File: src/rtl/uart_err_pkg.sv
// uart_err_pkg: shared widths and flag struct for the UART error manager
package uart_err_pkg;
  localparam int BRK_CNT_W = 8;
  localparam int TO_CNT_W = 8;
  localparam int ACC_W = 33;
  typedef struct packed {
    logic framing;
    logic parity;
    logic brk;
    logic timeout;
  } err_flags_t;
endpackage

File: src/rtl/uart_error_manager_if.sv
// uart_error_manager_if: RX-side status inputs and sticky error outputs
interface uart_error_manager_if;
  logic        frame_error;
  logic        parity_error;
  logic        frame_active;
  logic        bit_valid;
  logic        rx_filtered;
  logic [31:0] baud_rate;
  logic        error_clear;
  logic        error_detected;
  logic        framing_error;
  logic        parity_err;
  logic        break_detect;
  logic        timeout_detect;
  modport master (
    output frame_error, parity_error, frame_active, bit_valid, rx_filtered, baud_rate, error_clear,
    input  error_detected, framing_error, parity_err, break_detect, timeout_detect
  );
  modport slave (
    input  frame_error, parity_error, frame_active, bit_valid, rx_filtered, baud_rate, error_clear,
    output error_detected, framing_error, parity_err, break_detect, timeout_detect
  );
endinterface

File: src/rtl/uart_bit_period_tick.sv
// uart_bit_period_tick: fractional baud accumulator pulsing once per bit period while en
module uart_bit_period_tick
  import uart_err_pkg::*;
#(
  parameter logic [31:0] CLK_FREQ_HZ = 100_000_000
) (
  input  logic        clk,
  input  logic        rst,
  input  logic        en,
  input  logic [31:0] baud_rate,
  output logic        tick
);
  localparam logic [ACC_W-1:0] LIM = ACC_W'(CLK_FREQ_HZ);
  logic [ACC_W-1:0] acc_q, acc_d, sum, rem;
  // remainder still above the limit means baud >= clock; that excess is dropped
  always_comb begin
    sum = acc_q + ACC_W'(baud_rate);
    rem = sum - LIM;
    tick = en && sum >= LIM;
    acc_d = !en ? '0 : !tick ? sum : rem >= LIM ? '0 : rem;
  end
  always_ff @(posedge clk) begin
    if (rst) acc_q <= '0;
    else acc_q <= acc_d;
  end
endmodule

File: src/rtl/uart_error_manager.sv
// uart_error_manager: sticky framing/parity/break/timeout flags; break logic under UART_ERR_BREAK_DETECT_EN
module uart_error_manager
  import uart_err_pkg::*;
#(
  parameter logic [31:0] CLK_FREQ_HZ = 100_000_000,
  parameter int unsigned TIMEOUT_BIT_PERIODS = 3,
  parameter int unsigned BREAK_BITS = 10
) (
  input logic clk,
  input logic rst,
  uart_error_manager_if.slave bus
);
  err_flags_t flags_q, flags_d, set;
  logic err_q, err_d, armed_q, armed_d, tick, idle_en, to_fire, brk_set;
  logic [TO_CNT_W-1:0] idle_q, idle_d;
  uart_bit_period_tick #(.CLK_FREQ_HZ(CLK_FREQ_HZ)) u_tick (
    .clk(clk),
    .rst(rst),
    .en(idle_en),
    .baud_rate(bus.baud_rate),
    .tick(tick)
  );
`ifdef UART_ERR_BREAK_DETECT_EN
  logic [BRK_CNT_W-1:0] brk_q, brk_d;
  logic brk_inc;
  always_comb begin
    brk_inc = bus.bit_valid && bus.frame_active && !bus.rx_filtered && brk_q != '1;
    brk_set = brk_inc && (brk_q + 1'b1) == BRK_CNT_W'(BREAK_BITS);
    brk_d = (!bus.frame_active || (bus.bit_valid && bus.rx_filtered) || bus.error_clear) ? '0 :
            brk_inc ? brk_q + 1'b1 : brk_q;
  end
  always_ff @(posedge clk) begin
    if (rst) brk_q <= '0;
    else brk_q <= brk_d;
  end
`else
  assign brk_set = 1'b0;
`endif
  always_comb begin
    idle_en = armed_q && !bus.frame_active && bus.rx_filtered;
    to_fire = tick && (idle_q + 1'b1) == TO_CNT_W'(TIMEOUT_BIT_PERIODS);
    idle_d = (!idle_en || to_fire) ? '0 : tick ? idle_q + 1'b1 : idle_q;
    armed_d = (armed_q || bus.frame_active) && !to_fire;
    set = '{framing: bus.frame_error, parity: bus.parity_error, brk: brk_set, timeout: to_fire};
    flags_d = set | (bus.error_clear ? '0 : flags_q);
    err_d = flags_d.framing | flags_d.parity | flags_d.brk;
  end
  always_ff @(posedge clk) begin
    if (rst) begin
      flags_q <= '0;
      err_q <= 1'b0;
      armed_q <= 1'b0;
      idle_q <= '0;
    end else begin
      flags_q <= flags_d;
      err_q <= err_d;
      armed_q <= armed_d;
      idle_q <= idle_d;
    end
  end
  assign bus.error_detected = err_q;
  assign bus.framing_error = flags_q.framing;
  assign bus.parity_err = flags_q.parity;
  assign bus.break_detect = flags_q.brk;
  assign bus.timeout_detect = flags_q.timeout;
endmodule

File: src/flat_wrapper.sv
// flat-port wrapper written by rule: the top's interface ports become plain ports
module uart_error_manager_flat import uart_err_pkg::*;
#(
  parameter logic [31:0] CLK_FREQ_HZ = 100_000_000,
  parameter int unsigned TIMEOUT_BIT_PERIODS = 3,
  parameter int unsigned BREAK_BITS = 10
)
  (clk, rst, bus_frame_error, bus_parity_error, bus_frame_active, bus_bit_valid, bus_rx_filtered, bus_baud_rate, bus_error_clear, bus_error_detected, bus_framing_error, bus_parity_err, bus_break_detect, bus_timeout_detect);
  uart_error_manager_if bus_i ();
  input logic clk;
  input logic rst;
  input wire logic [$bits(bus_i.frame_error)-1:0] bus_frame_error;
  input wire logic [$bits(bus_i.parity_error)-1:0] bus_parity_error;
  input wire logic [$bits(bus_i.frame_active)-1:0] bus_frame_active;
  input wire logic [$bits(bus_i.bit_valid)-1:0] bus_bit_valid;
  input wire logic [$bits(bus_i.rx_filtered)-1:0] bus_rx_filtered;
  input wire logic [$bits(bus_i.baud_rate)-1:0] bus_baud_rate;
  input wire logic [$bits(bus_i.error_clear)-1:0] bus_error_clear;
  output wire logic [$bits(bus_i.error_detected)-1:0] bus_error_detected;
  output wire logic [$bits(bus_i.framing_error)-1:0] bus_framing_error;
  output wire logic [$bits(bus_i.parity_err)-1:0] bus_parity_err;
  output wire logic [$bits(bus_i.break_detect)-1:0] bus_break_detect;
  output wire logic [$bits(bus_i.timeout_detect)-1:0] bus_timeout_detect;
  assign bus_i.frame_error = bus_frame_error;
  assign bus_i.parity_error = bus_parity_error;
  assign bus_i.frame_active = bus_frame_active;
  assign bus_i.bit_valid = bus_bit_valid;
  assign bus_i.rx_filtered = bus_rx_filtered;
  assign bus_i.baud_rate = bus_baud_rate;
  assign bus_i.error_clear = bus_error_clear;
  assign bus_error_detected = bus_i.error_detected;
  assign bus_framing_error = bus_i.framing_error;
  assign bus_parity_err = bus_i.parity_err;
  assign bus_break_detect = bus_i.break_detect;
  assign bus_timeout_detect = bus_i.timeout_detect;
  uart_error_manager #(.CLK_FREQ_HZ(CLK_FREQ_HZ), .TIMEOUT_BIT_PERIODS(TIMEOUT_BIT_PERIODS), .BREAK_BITS(BREAK_BITS)) u_core (.clk(clk), .rst(rst), .bus(bus_i));
endmodule
File: config.mk
export PLATFORM = ihp-sg13g2
export DESIGN_NAME = uart_error_manager_flat
export DESIGN_NICKNAME = d
export VERILOG_FILES = /design/src/rtl/uart_err_pkg.sv /design/src/rtl/uart_error_manager_if.sv /design/src/rtl/uart_bit_period_tick.sv /design/src/rtl/uart_error_manager.sv /design/src/flat_wrapper.sv
export SDC_FILE = /design/constraint.sdc
export NUM_CORES = 1
export LEC_CHECK = 0
export ABC_CLOCK_PERIOD_IN_PS = 3250
export BUFFER_PORTS_ARGS = -buffer_cell sg13g2_buf_2
export CAP_MARGIN = 20
export CORE_MARGIN = 20
export CORE_UTILIZATION = 56
export DETAILED_ROUTE_END_ITERATION = 10
export PLACE_DENSITY = 0.82
export RECOVER_POWER = 100
export REMOVE_ABC_BUFFERS = 1
export SYNTH_ARGS = -nofsm -noshare
export SYNTH_HDL_FRONTEND = slang
export SYNTH_HIERARCHICAL = 1
export SYNTH_SLANG_ARGS = --single-unit
export TNS_END_PERCENT = 1
File: constraint.sdc
create_clock -name clk -period 3.25 [get_ports clk]
set_clock_uncertainty 0.2 [all_clocks]
set_input_delay 0.1625 -clock clk [delete_from_list [all_inputs] [get_ports clk]]
set_output_delay 0.1625 -clock clk [all_outputs]
set_load 0.005 [all_outputs]
# --- Yosys cells after proc, flatten, opt, wreduce, memory -nomap -nowiden ---
# Index checks and enable logic that the tools add are counted.
# Widths: inputs -> output; s select.
totals:
  latchBits: 0
  input_bits: 40
  output_inout_bits: 5
  ram_bits: 0
  register_bits: 47
  mem_bits_ro: 0
  memories: 0
  wordCells: 33
op_classes:
  shifts: 0
  bitwise: 4
  n_mul: 0
  n_lt_le_gt_ge: 2
  n_addsub: 3
  div_mod_pow: 0
  eq_ne: 1
  muxes: 3
  n_reduce_logical: 12
op_table:
  columns: ["op", "n"]
  rows:
  - ["$ge 33x27->1 const B", 2]
  - ["$mux 33", 2]
  - ["$add 33x32->33", 1]
  - ["$sub 33x27->33 const B", 1]
  - ["$add 8x1->8 const B", 1]
  - ["$eq 8x2->1 const B", 1]
  - ["$logic_and 1x1->1", 5]
  - ["$mux 4", 1]
  - ["$or 4x4->4", 1]
  - ["$reduce_or 2->1", 2]
  - ["$logic_not 1->1", 3]
  - ["$logic_or 1x1->1", 2]
  - ["$or 1x1->1", 2]
  - ["$not 1->1", 1]

# --- Longest topological paths before layout ---
# Gate-level depths: netlist of run 1.
depth:
  ltp_word: 8
  depth_mapped: 22
  depth_no_buf: 16

# --- Modules after synthesis ---
# Netlist of run 1, hierarchy kept.
modules_own_cells:
  columns: ["mod", "n_inst", "seq_area_each_um2", "area_each_um2", "cells_each"]
  rows:
  - ["uart_bit_period_tick", 1, 1616.6, 8336.3, 706]
  - ["uart_error_manager", 1, 685.8, 1184.8, 67]

# --- Worst setup path before layout of run 1 ---
# No wires, ideal clock.
synth_path:
  path_kind: "reg2reg"
  startpoint: "reg u_core.u_tick.acc_q[0]"
  endpoint: "reg u_core.idle_q[5]"
  slack_ps: 355
  period_less_slack_ps: 2895
  arrival_ps: 2576
  required_time_ps: 2931
  path_stages_with_launch: 19
  path_buffers: 2
  setup_ps: 119
  path_cell_list: "dfrbpq_1 a21o_1 a221oi_1 a21o_2 a21o_2 a21o_2 nand4_1 nor3_2 nand4_1 a221oi_1 buf_2 a21o_2 buf_8 o21ai_1 inv_1 nand3_1 nor3_1 xnor2_1 nor2_1"
synth_between:
  elab_chain_cells: 6
synth_lines:
  columns: ["element", "line_no", "source"]
  rows:
  - ["start, declared", "uart_bit_period_tick.sv:14", "logic [ACC_W-1:0] acc_q, acc_d, sum, rem;"]
  - ["start signal, assigned", "uart_bit_period_tick.sv:23", "if (rst) acc_q <= '0;"]
  - ["start signal, assigned", "uart_bit_period_tick.sv:24", "else acc_q <= acc_d;"]
  - ["$add 33x32->33 (*)", "uart_bit_period_tick.sv:17", "sum = acc_q + ACC_W'(baud_rate);"]
  - ["$ge 33x27->1 (*)", "uart_bit_period_tick.sv:19", "tick = en && sum >= LIM;"]
  - ["$logic_and 1x1->1 (*)", "uart_bit_period_tick.sv:19", null]
  - ["net u_core.tick", "uart_error_manager.sv:14", "logic err_q, err_d, armed_q, armed_d, tick, idle_en, to_fire, brk_set;"]
  - ["$logic_and 1x1->1", "uart_error_manager.sv:41", "to_fire = tick && (idle_q + 1'b1) == TO_CNT_W'(TIMEOUT_BIT_PERIODS);"]
  - ["$logic_or 1x1->1", "uart_error_manager.sv:42", "idle_d = (!idle_en || to_fire) ? '0 : tick ? idle_q + 1'b1 : idle_q;"]
  - ["$reduce_or 2->1 (no source line)", null, null]
  - ["end signal, assigned", "uart_error_manager.sv:58", "idle_q <= idle_d;"]
  - ["end, declared", "uart_error_manager.sv:15", "logic [TO_CNT_W-1:0] idle_q, idle_d;"]
# Mark *: on every way through the listed nets, which the timed path passes. The rest lies on a longest branch.
# A chain may end at the register's enable or synchronous reset.

# --- Worst setup path after layout of run 1 ---
layout_path:
  startpoint: "reg u_core.u_tick.acc_q[12]"
  endpoint: "reg u_core.u_tick.acc_q[1]"
layout_between:
  elab_chain_cells: 5
  word_cells_on_any_way: 7
  classes_between: "add/sub (2); order compare (2); mux (2); reduce/logical (1)"
layout_lines:
  columns: ["element", "line_no", "source"]
  rows:
  - ["$add 33x32->33 (*)", "uart_bit_period_tick.sv:17", null]
  - ["$sub 33x27->33", "uart_bit_period_tick.sv:18", "rem = sum - LIM;"]
  - ["$ge 33x27->1", "uart_bit_period_tick.sv:20", "acc_d = !en ? '0 : !tick ? sum : rem >= LIM ? '0 : rem;"]
  - ["$mux 33", "uart_bit_period_tick.sv:20", null]
  - ["$mux 33 (*)", "uart_bit_period_tick.sv:20", null]
# Every way passes the cells marked *; elsewhere a longest branch is shown, timed or not.

==> out/metrics.csv, run 1 <==
stage,metric,value,unit
drt,Pre-Repair DR Iteration Count,5,
die,Initial Util,0.5868,
power,Total Power,1.475,mW
timing,fin. max-slew vios,0,
worst_setup_path,Worst Setup Start Kind,flip-flop,
global_route,global-route wire length before repair,30900,um
drt,DR iter-0 viols,389,
die,Die Span Y,170.4,um
timing,post-route worst setup slack,0.1998,ns
global_route,vias in the first global route,5343,
synth,Synth Cell Area,0.009522,mm2
clock_tree,worst skew pair latency,0.24,ns
worst_setup_path,Critical Path RT,3.18,ns
place,HPWL after DPL,15200,um
power,Psw,0.4054,mW
power,Lkg Pwr,401.0,nW
worst_setup_path,Crit path arrival time,2.98,ns
timing,Final min period,3.050,ns
worst_setup_path,critical path type,reg -> reg,
power,internal power,1.069,mW
min_path,Hold Path Class,in -> reg,
layout,layout net count,915,
synth,synthesized flop and latch total,47,
clock_tree,TritonCTS buffer count,9,
place,gpl congestion,0.4847,
global_route,GRT Total Usage,0.08908,
place,Setup WS pre-CTS,0.1282,ns
timing,Hold Slack,0.01960,ns
power,clock group share of total power,0.164,
synth,register area share after synthesis,0.2418,
drt,routed via count,5742,
drt,Vias/cell,6.570,
global_route,initial antenna violation count,0,
power,Comb power frac,0.281,
clock_tree,Sink Count,47,
synth,post-synth top area cell,dfrbpq_1,
synth,Synth top area share,0.2418,
outcome,status,finished clean,
die,Core Region,0.01623,mm2
timing,period utilisation layout,0.9385,
power,Reg power frac,0.555,
layout,fillers,913,
drt,Metal3 Routed Length,7925,um
worst_setup_path,reg2reg setup slack,0.20,ns
timing,Final TNS setup,0,ns
drt,DRC Markers,0,
worst_setup_path,element type at the critical path end,flip-flop,
power,Worst VDD drop,4.935,mV
drt,wire length on Metal4,1229,um
timing,Max Fclk,0.3278,GHz
drt,routed wire length,19200,um
synth,Post-Syn Instances,773,
global_route,GRT overflow,0,
drt,Metal2 WL,10010,um
clock_tree,CTS tree,done,
timing,RSZ-0062 raised after global routing,true,
die,Die Span X,170.4,um
layout,share of layout cells above drive strength 1,0.08124,
timing,Slew @ Worst Pin,0.3680,ns
power,Pwr Density,142.0,mW/mm2
worst_setup_path,critical path peak fanout,8,
drt,average wire per standard cell,21.96,um
timing,max-fanout violation count,0,
global_route,largest net degree at the start of global routing,9,
timing,final setup fails,0,
die,row count,33,
clock_tree,H-tree level count,3,
die,Ports,45,
synth,Synth area leaders,"dfrbpq_1 (24%), xnor2_1 (6.4%), nand3_1 (6.1%), o21ai_1 (5.9%), nor2_1 (5.7%)",
layout,area delta synth->final,9.109,%
drt,post-route antenna net violation count,0,
synth,syn_area_per_cell,12.32,um2
synth,Cell variety after synth,36,
layout,Finished Layout Cells,874,
die,n_taps,0,
clock_tree,clock slew at the register clock pins of the worst setup and hold paths,0.05,ns
layout,Seq. cell area,0.002302,mm2
flow_run,Max Cap Viol,0,
power,Switching Share,0.2749,
timing,Slew headroom,0.8532,
clock_tree,clock tree buffer depth,2,
clock_tree,Clock Root Buffer,buf_4,
layout,# diodes,0,
place,DP Cell Count,850,
timing,final count of hold timing violations,0,
place,IO Port Bufs,43,
synth,yosys warns,5,
layout,Multi-input gate area,0.006494,mm2
die,die area,0.02903,mm2
## placed cells by master (no fill, tap or decap), drive strengths merged, types with 26 or more instances in the layout
cell	netlist	routed
a21o	32	32
a21oi	47	47
and2	31	31
buf	60	102
dfrbpq	47	47
inv	29	30
nand2	57	57
nand3	64	64
nand4	28	28
nor2	76	76
nor3	26	26
o21ai	62	62
tiehi	2	47
xnor2	42	42
## critical path, cell delays in order, from the launching register on
cell,delay (ns)
dfrbpq_1,0.26
nor2_2,0.11
a21o_1,0.17
a221oi_1,0.17
or2_2,0.17
buf_1,0.15
nand3_1,0.14
a21o_1,0.17
a21o_1,0.13
a22oi_1,0.16
a221oi_1,0.15
buf_1,0.15
a21oi_1,0.17
nand2b_1,0.11
a221oi_1,0.14
buf_2,0.16
buf_2,0.13
and2_1,0.09
## area by class of cell
| cell class | count | share of cell area |
|---|---|---|
| Inverter | 29 | 0.01519 |
| Timing Repair Buffer | 101 | 0.08802 |
| Sequential cell | 47 | 0.2216 |
| Multi-Input combinational cell | 634 | 0.6250 |
| Clock inverter | 1 | 0.0005239 |
| Clock buffer | 9 | 0.01257 |
| Tie cell | 53 | 0.03702 |
## registers in the layout, indices dropped and copies added (netlist names)
register	cells
u_core/u_tick/acc_q	33
u_core/idle_q	8
u_core/armed_q	1
u_core/bus.break_detect	1
u_core/bus.error_detected	1
u_core/bus.framing_error	1
u_core/bus.parity_err	1
u_core/bus.timeout_detect	1
## what timing repair did
item                       in CTS  in global routing
hold endpoints to repair        7                  0
resized for setup               0                  9
setup endpoints to repair       0                 37
setup buffers                   0                  6
hold buffers                    8                  0
## cells in the mapped netlist (all sizes together)
cell type	instances
a21o	32
a21oi	47
a221oi	18
a22oi	22
and2	31
and3	13
and4	5
buf	60
dfrbpq	47
inv	29
mux2	7
nand2	57
nand2b	15
nand3	64
nand3b	14
nand4	28
nor2	76
nor2b	11
nor3	26
nor4	12
o21ai	62
or2	16
or3	11
or4	4
tiehi	2
tielo	1
xnor2	42
xor2	21
## layer usage
layer / up-vias / GRT usage / share of wire
Metal5: - / 0 / 0.0016
Metal4: 4 / 0.002854 / 0.064
Metal3: 266 / 0.1319 / 0.41
Metal2: 2552 / 0.2341 / 0.52
Metal1: 2920 / - / -
## through the flow
step	instance area, um2	utilization
floorplan	9312	-
global placement	10030	0.6179
detailed placement	10030	0.6179
CTS	10290	0.6344
global route	10390	0.6403
finish	10390	0.6403
## power groups by stage
stage | clock [mW] | sequential, mW | combinational [mW]
after global routing | 0.275 | 0.819 | 0.454
after CTS | 0.248 | 0.818 | 0.396
final | 0.242 | 0.819 | 0.414
after detailed placement | 0 | 0.830 | 0.388
after floorplan | 0 | 0.826 | 0.273
after global placement | 0 | 0.828 | 0.373
## logic make-up after synthesis
group / Yosys count / share of synthesized area
AOI/OAI and AO/OA: 181 / 0.2010
xor gates and xnor gates: 63 / 0.09604
buffers and inverters: 89 / 0.07680
DFF: 47 / 0.2418
muxes: 7 / 0.01334
other: 3 / 0.002287
and+or+nand+nor: 383 / 0.3687
## path summary, 6_finish.rpt
check | cells after the start | startpoint | endpoint
setup / recovery | 17 | u_core/u_tick/acc_q[12] | u_core/u_tick/acc_q[1]
hold / removal | 4 | bus_baud_rate[0] | u_core/u_tick/acc_q[1]
setup reg to reg | 17 | u_core/u_tick/acc_q[12] | u_core/u_tick/acc_q[1]
hold reg to reg | 2 | u_core/armed_q | u_core/armed_q
Note: power is estimated with default switching activity, not from simulation.
==> run 2: changes to the inputs <==
--- a/config.mk
+++ b/config.mk
@@ -5,7 +5,7 @@
 export SDC_FILE = /design/constraint.sdc
 export NUM_CORES = 1
 export LEC_CHECK = 0
-export ABC_CLOCK_PERIOD_IN_PS = 3250
+export ABC_CLOCK_PERIOD_IN_PS = 3800
 export BUFFER_PORTS_ARGS = -buffer_cell sg13g2_buf_2
 export CAP_MARGIN = 20
 export CORE_MARGIN = 20
==> constraint.sdc (replaced) <==
create_clock -name clk -period 3.8 [get_ports clk]
set_clock_uncertainty 0.2 [all_clocks]
set_input_delay 0.19 -clock clk [delete_from_list [all_inputs] [get_ports clk]]
set_output_delay 0.19 -clock clk [all_outputs]
set_load 0.005 [all_outputs]
==> out/metrics.csv, run 2 (synthesis results as in run 1) <==
stage,metric,value,unit,change
outcome,status,finished clean,,
worst_setup_path,element type at the critical path end,flip-flop,,
timing,Slew @ Worst Pin,0.5257,ns,+0.1577 ns
worst_setup_path,CP max stage delay,0.37,ns,+0.11 ns
worst_setup_path,Worst Setup Start Kind,input pin,,
worst_setup_path,Crit path arrival time,3.48,ns,+0.50 ns
layout,Seq. cell area,0.002302,mm2,unchanged
layout,Final Core Density,0.6274,,-0.01286
global_route,GRT busiest layer,Metal2,,
place,gpl congestion,0.4809,,-0.78%
drt,DRC Markers,0,,unchanged
worst_setup_path,worst r2r src,u_core/u_tick/acc_q[11],,
worst_setup_path,crit-path cells,"dlygate4sd3_1, buf_2, a21o_1, a221oi_1, a21o_2, a21o_2, a21o_2, nand4_1, nor3_2, nand4_1, a221oi_1, a21o_2, nand3_1, a221oi_1, buf_1, buf_1, and3_1",,
min_path,Hold Path Class,in -> reg,,
layout,area delta synth->final,6.917,%,
timing,Max Fclk,0.2805,GHz,
die,Die Span Y,170.4,um,unchanged
layout,Multi-input gate area,0.006467,mm2,-0.42%
drt,DR iter-0 viols,388,,-0.26%
layout,"commonest non-fill, non-tap cell in the layout",nor2_1,,
drt,post-route antenna net violation count,0,,unchanged
clock_tree,clock tree buffer depth,2,,unchanged
worst_setup_path,buffers plus inverters on the worst setup path,4,,unchanged
worst_setup_path,"Top cell by count, worst path",a21o_2,,
drt,Pre-Repair DR Iteration Count,4,,-1
global_route,initial antenna violation count,0,,unchanged
place,HPWL after DPL,14810,um,-2.6%
power,Lkg Pwr,407.6,nW,+1.6%
timing,final setup fails,0,,unchanged
worst_setup_path,Critical Path RT,3.72,ns,+0.54 ns
timing,fin. max-slew vios,0,,unchanged
power,Worst VDD drop,2.314,mV,-53%
die,Core Region,0.01623,mm2,unchanged
place,IO Port Bufs,43,,unchanged
die,Die Span X,170.4,um,unchanged
place,Setup WS pre-CTS,0.3498,ns,+0.2217 ns
layout,share of layout cells above drive strength 1,0.06425,,-0.01698
timing,RSZ-0062 raised after global routing,false,,
drt,Vias/cell,6.523,,-0.71%
global_route,grt Metal3 use,0.1313,,-0.0006051
timing,max-fanout violation count,0,,unchanged
global_route,global-route wire length before repair,30130,um,-2.5%
layout,# diodes,0,,unchanged
die,die area,0.02903,mm2,unchanged
timing,Slew headroom,0.7903,,-0.06291
drt,routed via count,5584,,-2.8%
layout,Largest regs,"u_core/u_tick/acc_q (33), u_core/idle_q (8)",,
min_path,WHS Endpoint,u_core/u_tick/acc_q[1],,
worst_setup_path,r2r endpoint,u_core/u_tick/acc_q[7],,
layout,fillers,925,,+1.3%
flow_run,Max Cap Viol,0,,unchanged
worst_setup_path,critical path peak fanout,8,,unchanged
global_route,GRT overflow,0,,unchanged
clock_tree,Clock Root Buffer,buf_4,,
layout,most frequent cells in the layout,"nor2_1 (75), nand3_1 (64), o21ai_1 (62)",,
layout,layout net count,897,,-2.0%
worst_setup_path,CP top delay family,compound AO/OA/AOI/OAI gates,,
die,Ports,45,,unchanged
worst_setup_path,critical path type,in -> reg,,
clock_tree,TritonCTS buffer count,9,,unchanged
die,row count,33,,unchanged
drt,routed wire length,18480,um,-3.7%
global_route,largest net degree at the start of global routing,9,,unchanged
clock_tree,CTS tree,done,,
layout,largest reg by FF count,u_core/u_tick/acc_q,,
worst_setup_path,Reg2Reg Depth,15,,-2
drt,average wire per standard cell,21.59,um,-1.7%
layout,max reg flops,33,,unchanged
clock_tree,H-tree level count,3,,unchanged
timing,Final min period,3.565,ns,
timing,post-route worst setup slack,0.2346,ns,+0.03481 ns
die,n_taps,0,,unchanged
clock_tree,worst skew pair latency,0.23,ns,about the same
worst_setup_path,reg2reg setup slack,0.30,ns,+0.10 ns
timing,period utilisation layout,0.9383,,
clock_tree,Sink Count,47,,unchanged
global_route,Metal4 GRT Util,0.002378,,-0.0004756
power,Pwr Density,122.3,mW/mm2,-14%
timing,final count of hold timing violations,0,,unchanged
clock_tree,clock slew at the register clock pins of the worst setup and hold paths,0.05,ns,about the same
min_path,hold path start,bus_baud_rate[1],,
worst_setup_path,slowest library cell on the worst path,dlygate4sd3_1,,
timing,Final TNS setup,0,ns,unchanged
die,Initial Util,0.5868,,unchanged
min_path,Hold Path Cell Cnt,4,,unchanged
global_route,vias in the first global route,5256,,-1.6%
global_route,GRT Total Usage,0.08611,,-0.002963
global_route,grt Metal2 use,0.2218,,-0.01237
run 2: changes by cell type in the layout (fill, tap and decap cells not counted), sizes merged:
cell,change
buf,-17
dlygate4sd3,-1
run 2: area by class of cell:
type,count,area share
clock buffer,9,0.01283
sequential,47,0.2262
inverter,29,0.01568
tie,53,0.03778
multi-input combinational,634,0.6352
timing repair buffer,83,0.07182
clock inverter,1,0.0005347
run 2: worst max-delay path by stage:
stage                                   end  slack, ns                   start  depth (start not counted)
CTS                  u_core/u_tick/acc_q[7]       0.20        bus_baud_rate[0]                         18
detailed placement         u_core/idle_q[5]       0.35       bus_baud_rate[11]                         17
global placement     u_core/u_tick/acc_q[7]       0.40        bus_baud_rate[0]                         17
finish               u_core/u_tick/acc_q[7]       0.23        bus_baud_rate[0]                         17
floorplan           u_core/u_tick/acc_q[12]       0.73  u_core/u_tick/acc_q[0]                         13
global route         u_core/u_tick/acc_q[7]       0.02        bus_baud_rate[0]                         18
run 2: through the flow:
| step | power (mW) | hold WS [ns] | area [um2] | instances |
|---|---|---|---|---|
| final | 1.245 | 0.07729 | 10180 | 856 |
| after floorplan | 0.9406 | 0.04278 | 9312 | 763 |
| after global routing | 1.305 | 0.05872 | 10180 | 856 |
| after detailed placement | 1.035 | 0.08226 | 9905 | 834 |
| after CTS | 1.246 | 0.05558 | 10160 | 851 |
| after global placement | 1.022 | 0.07191 | 9905 | 834 |
run 2: repair_timing:
| action | 4_1_cts | 5_1_grt |
|---|---|---|
| setup buffers | 0 | 5 |
| hold endpoints to repair | 6 | 0 |
| gates resized for setup | 0 | 1 |
| endpoints found under the setup margin | 0 | 16 |
| hold buffers | 7 | 0 |
run 2: worst register-to-register path: cells and delay by family, from the launching register on:
| kind | cells | stage delay, ns |
|---|---|---|
| AO/OA/AOI/OAI | 6 | 1.41 |
| XOR/XNOR | 1 | 0.24 |
| buffers and inverters | 2 | 0.35 |
| flip-flops | 1 | 0.23 |
| AND/OR/NAND/NOR | 6 | 0.96 |
run 2: routing by layer:
metal | up-vias | routed length [um]
Metal5 | - | 6
Metal4 | 2 | 1074
Metal2 | 2487 | 9558
Metal1 | 2880 | -
Metal3 | 215 | 7844
run 2: power breakdown:
group          switching [mW]  total (mW)  internal, mW
combinational           0.211       0.340         0.129
sequential             0.0132       0.700         0.687
clock                   0.116       0.205        0.0882
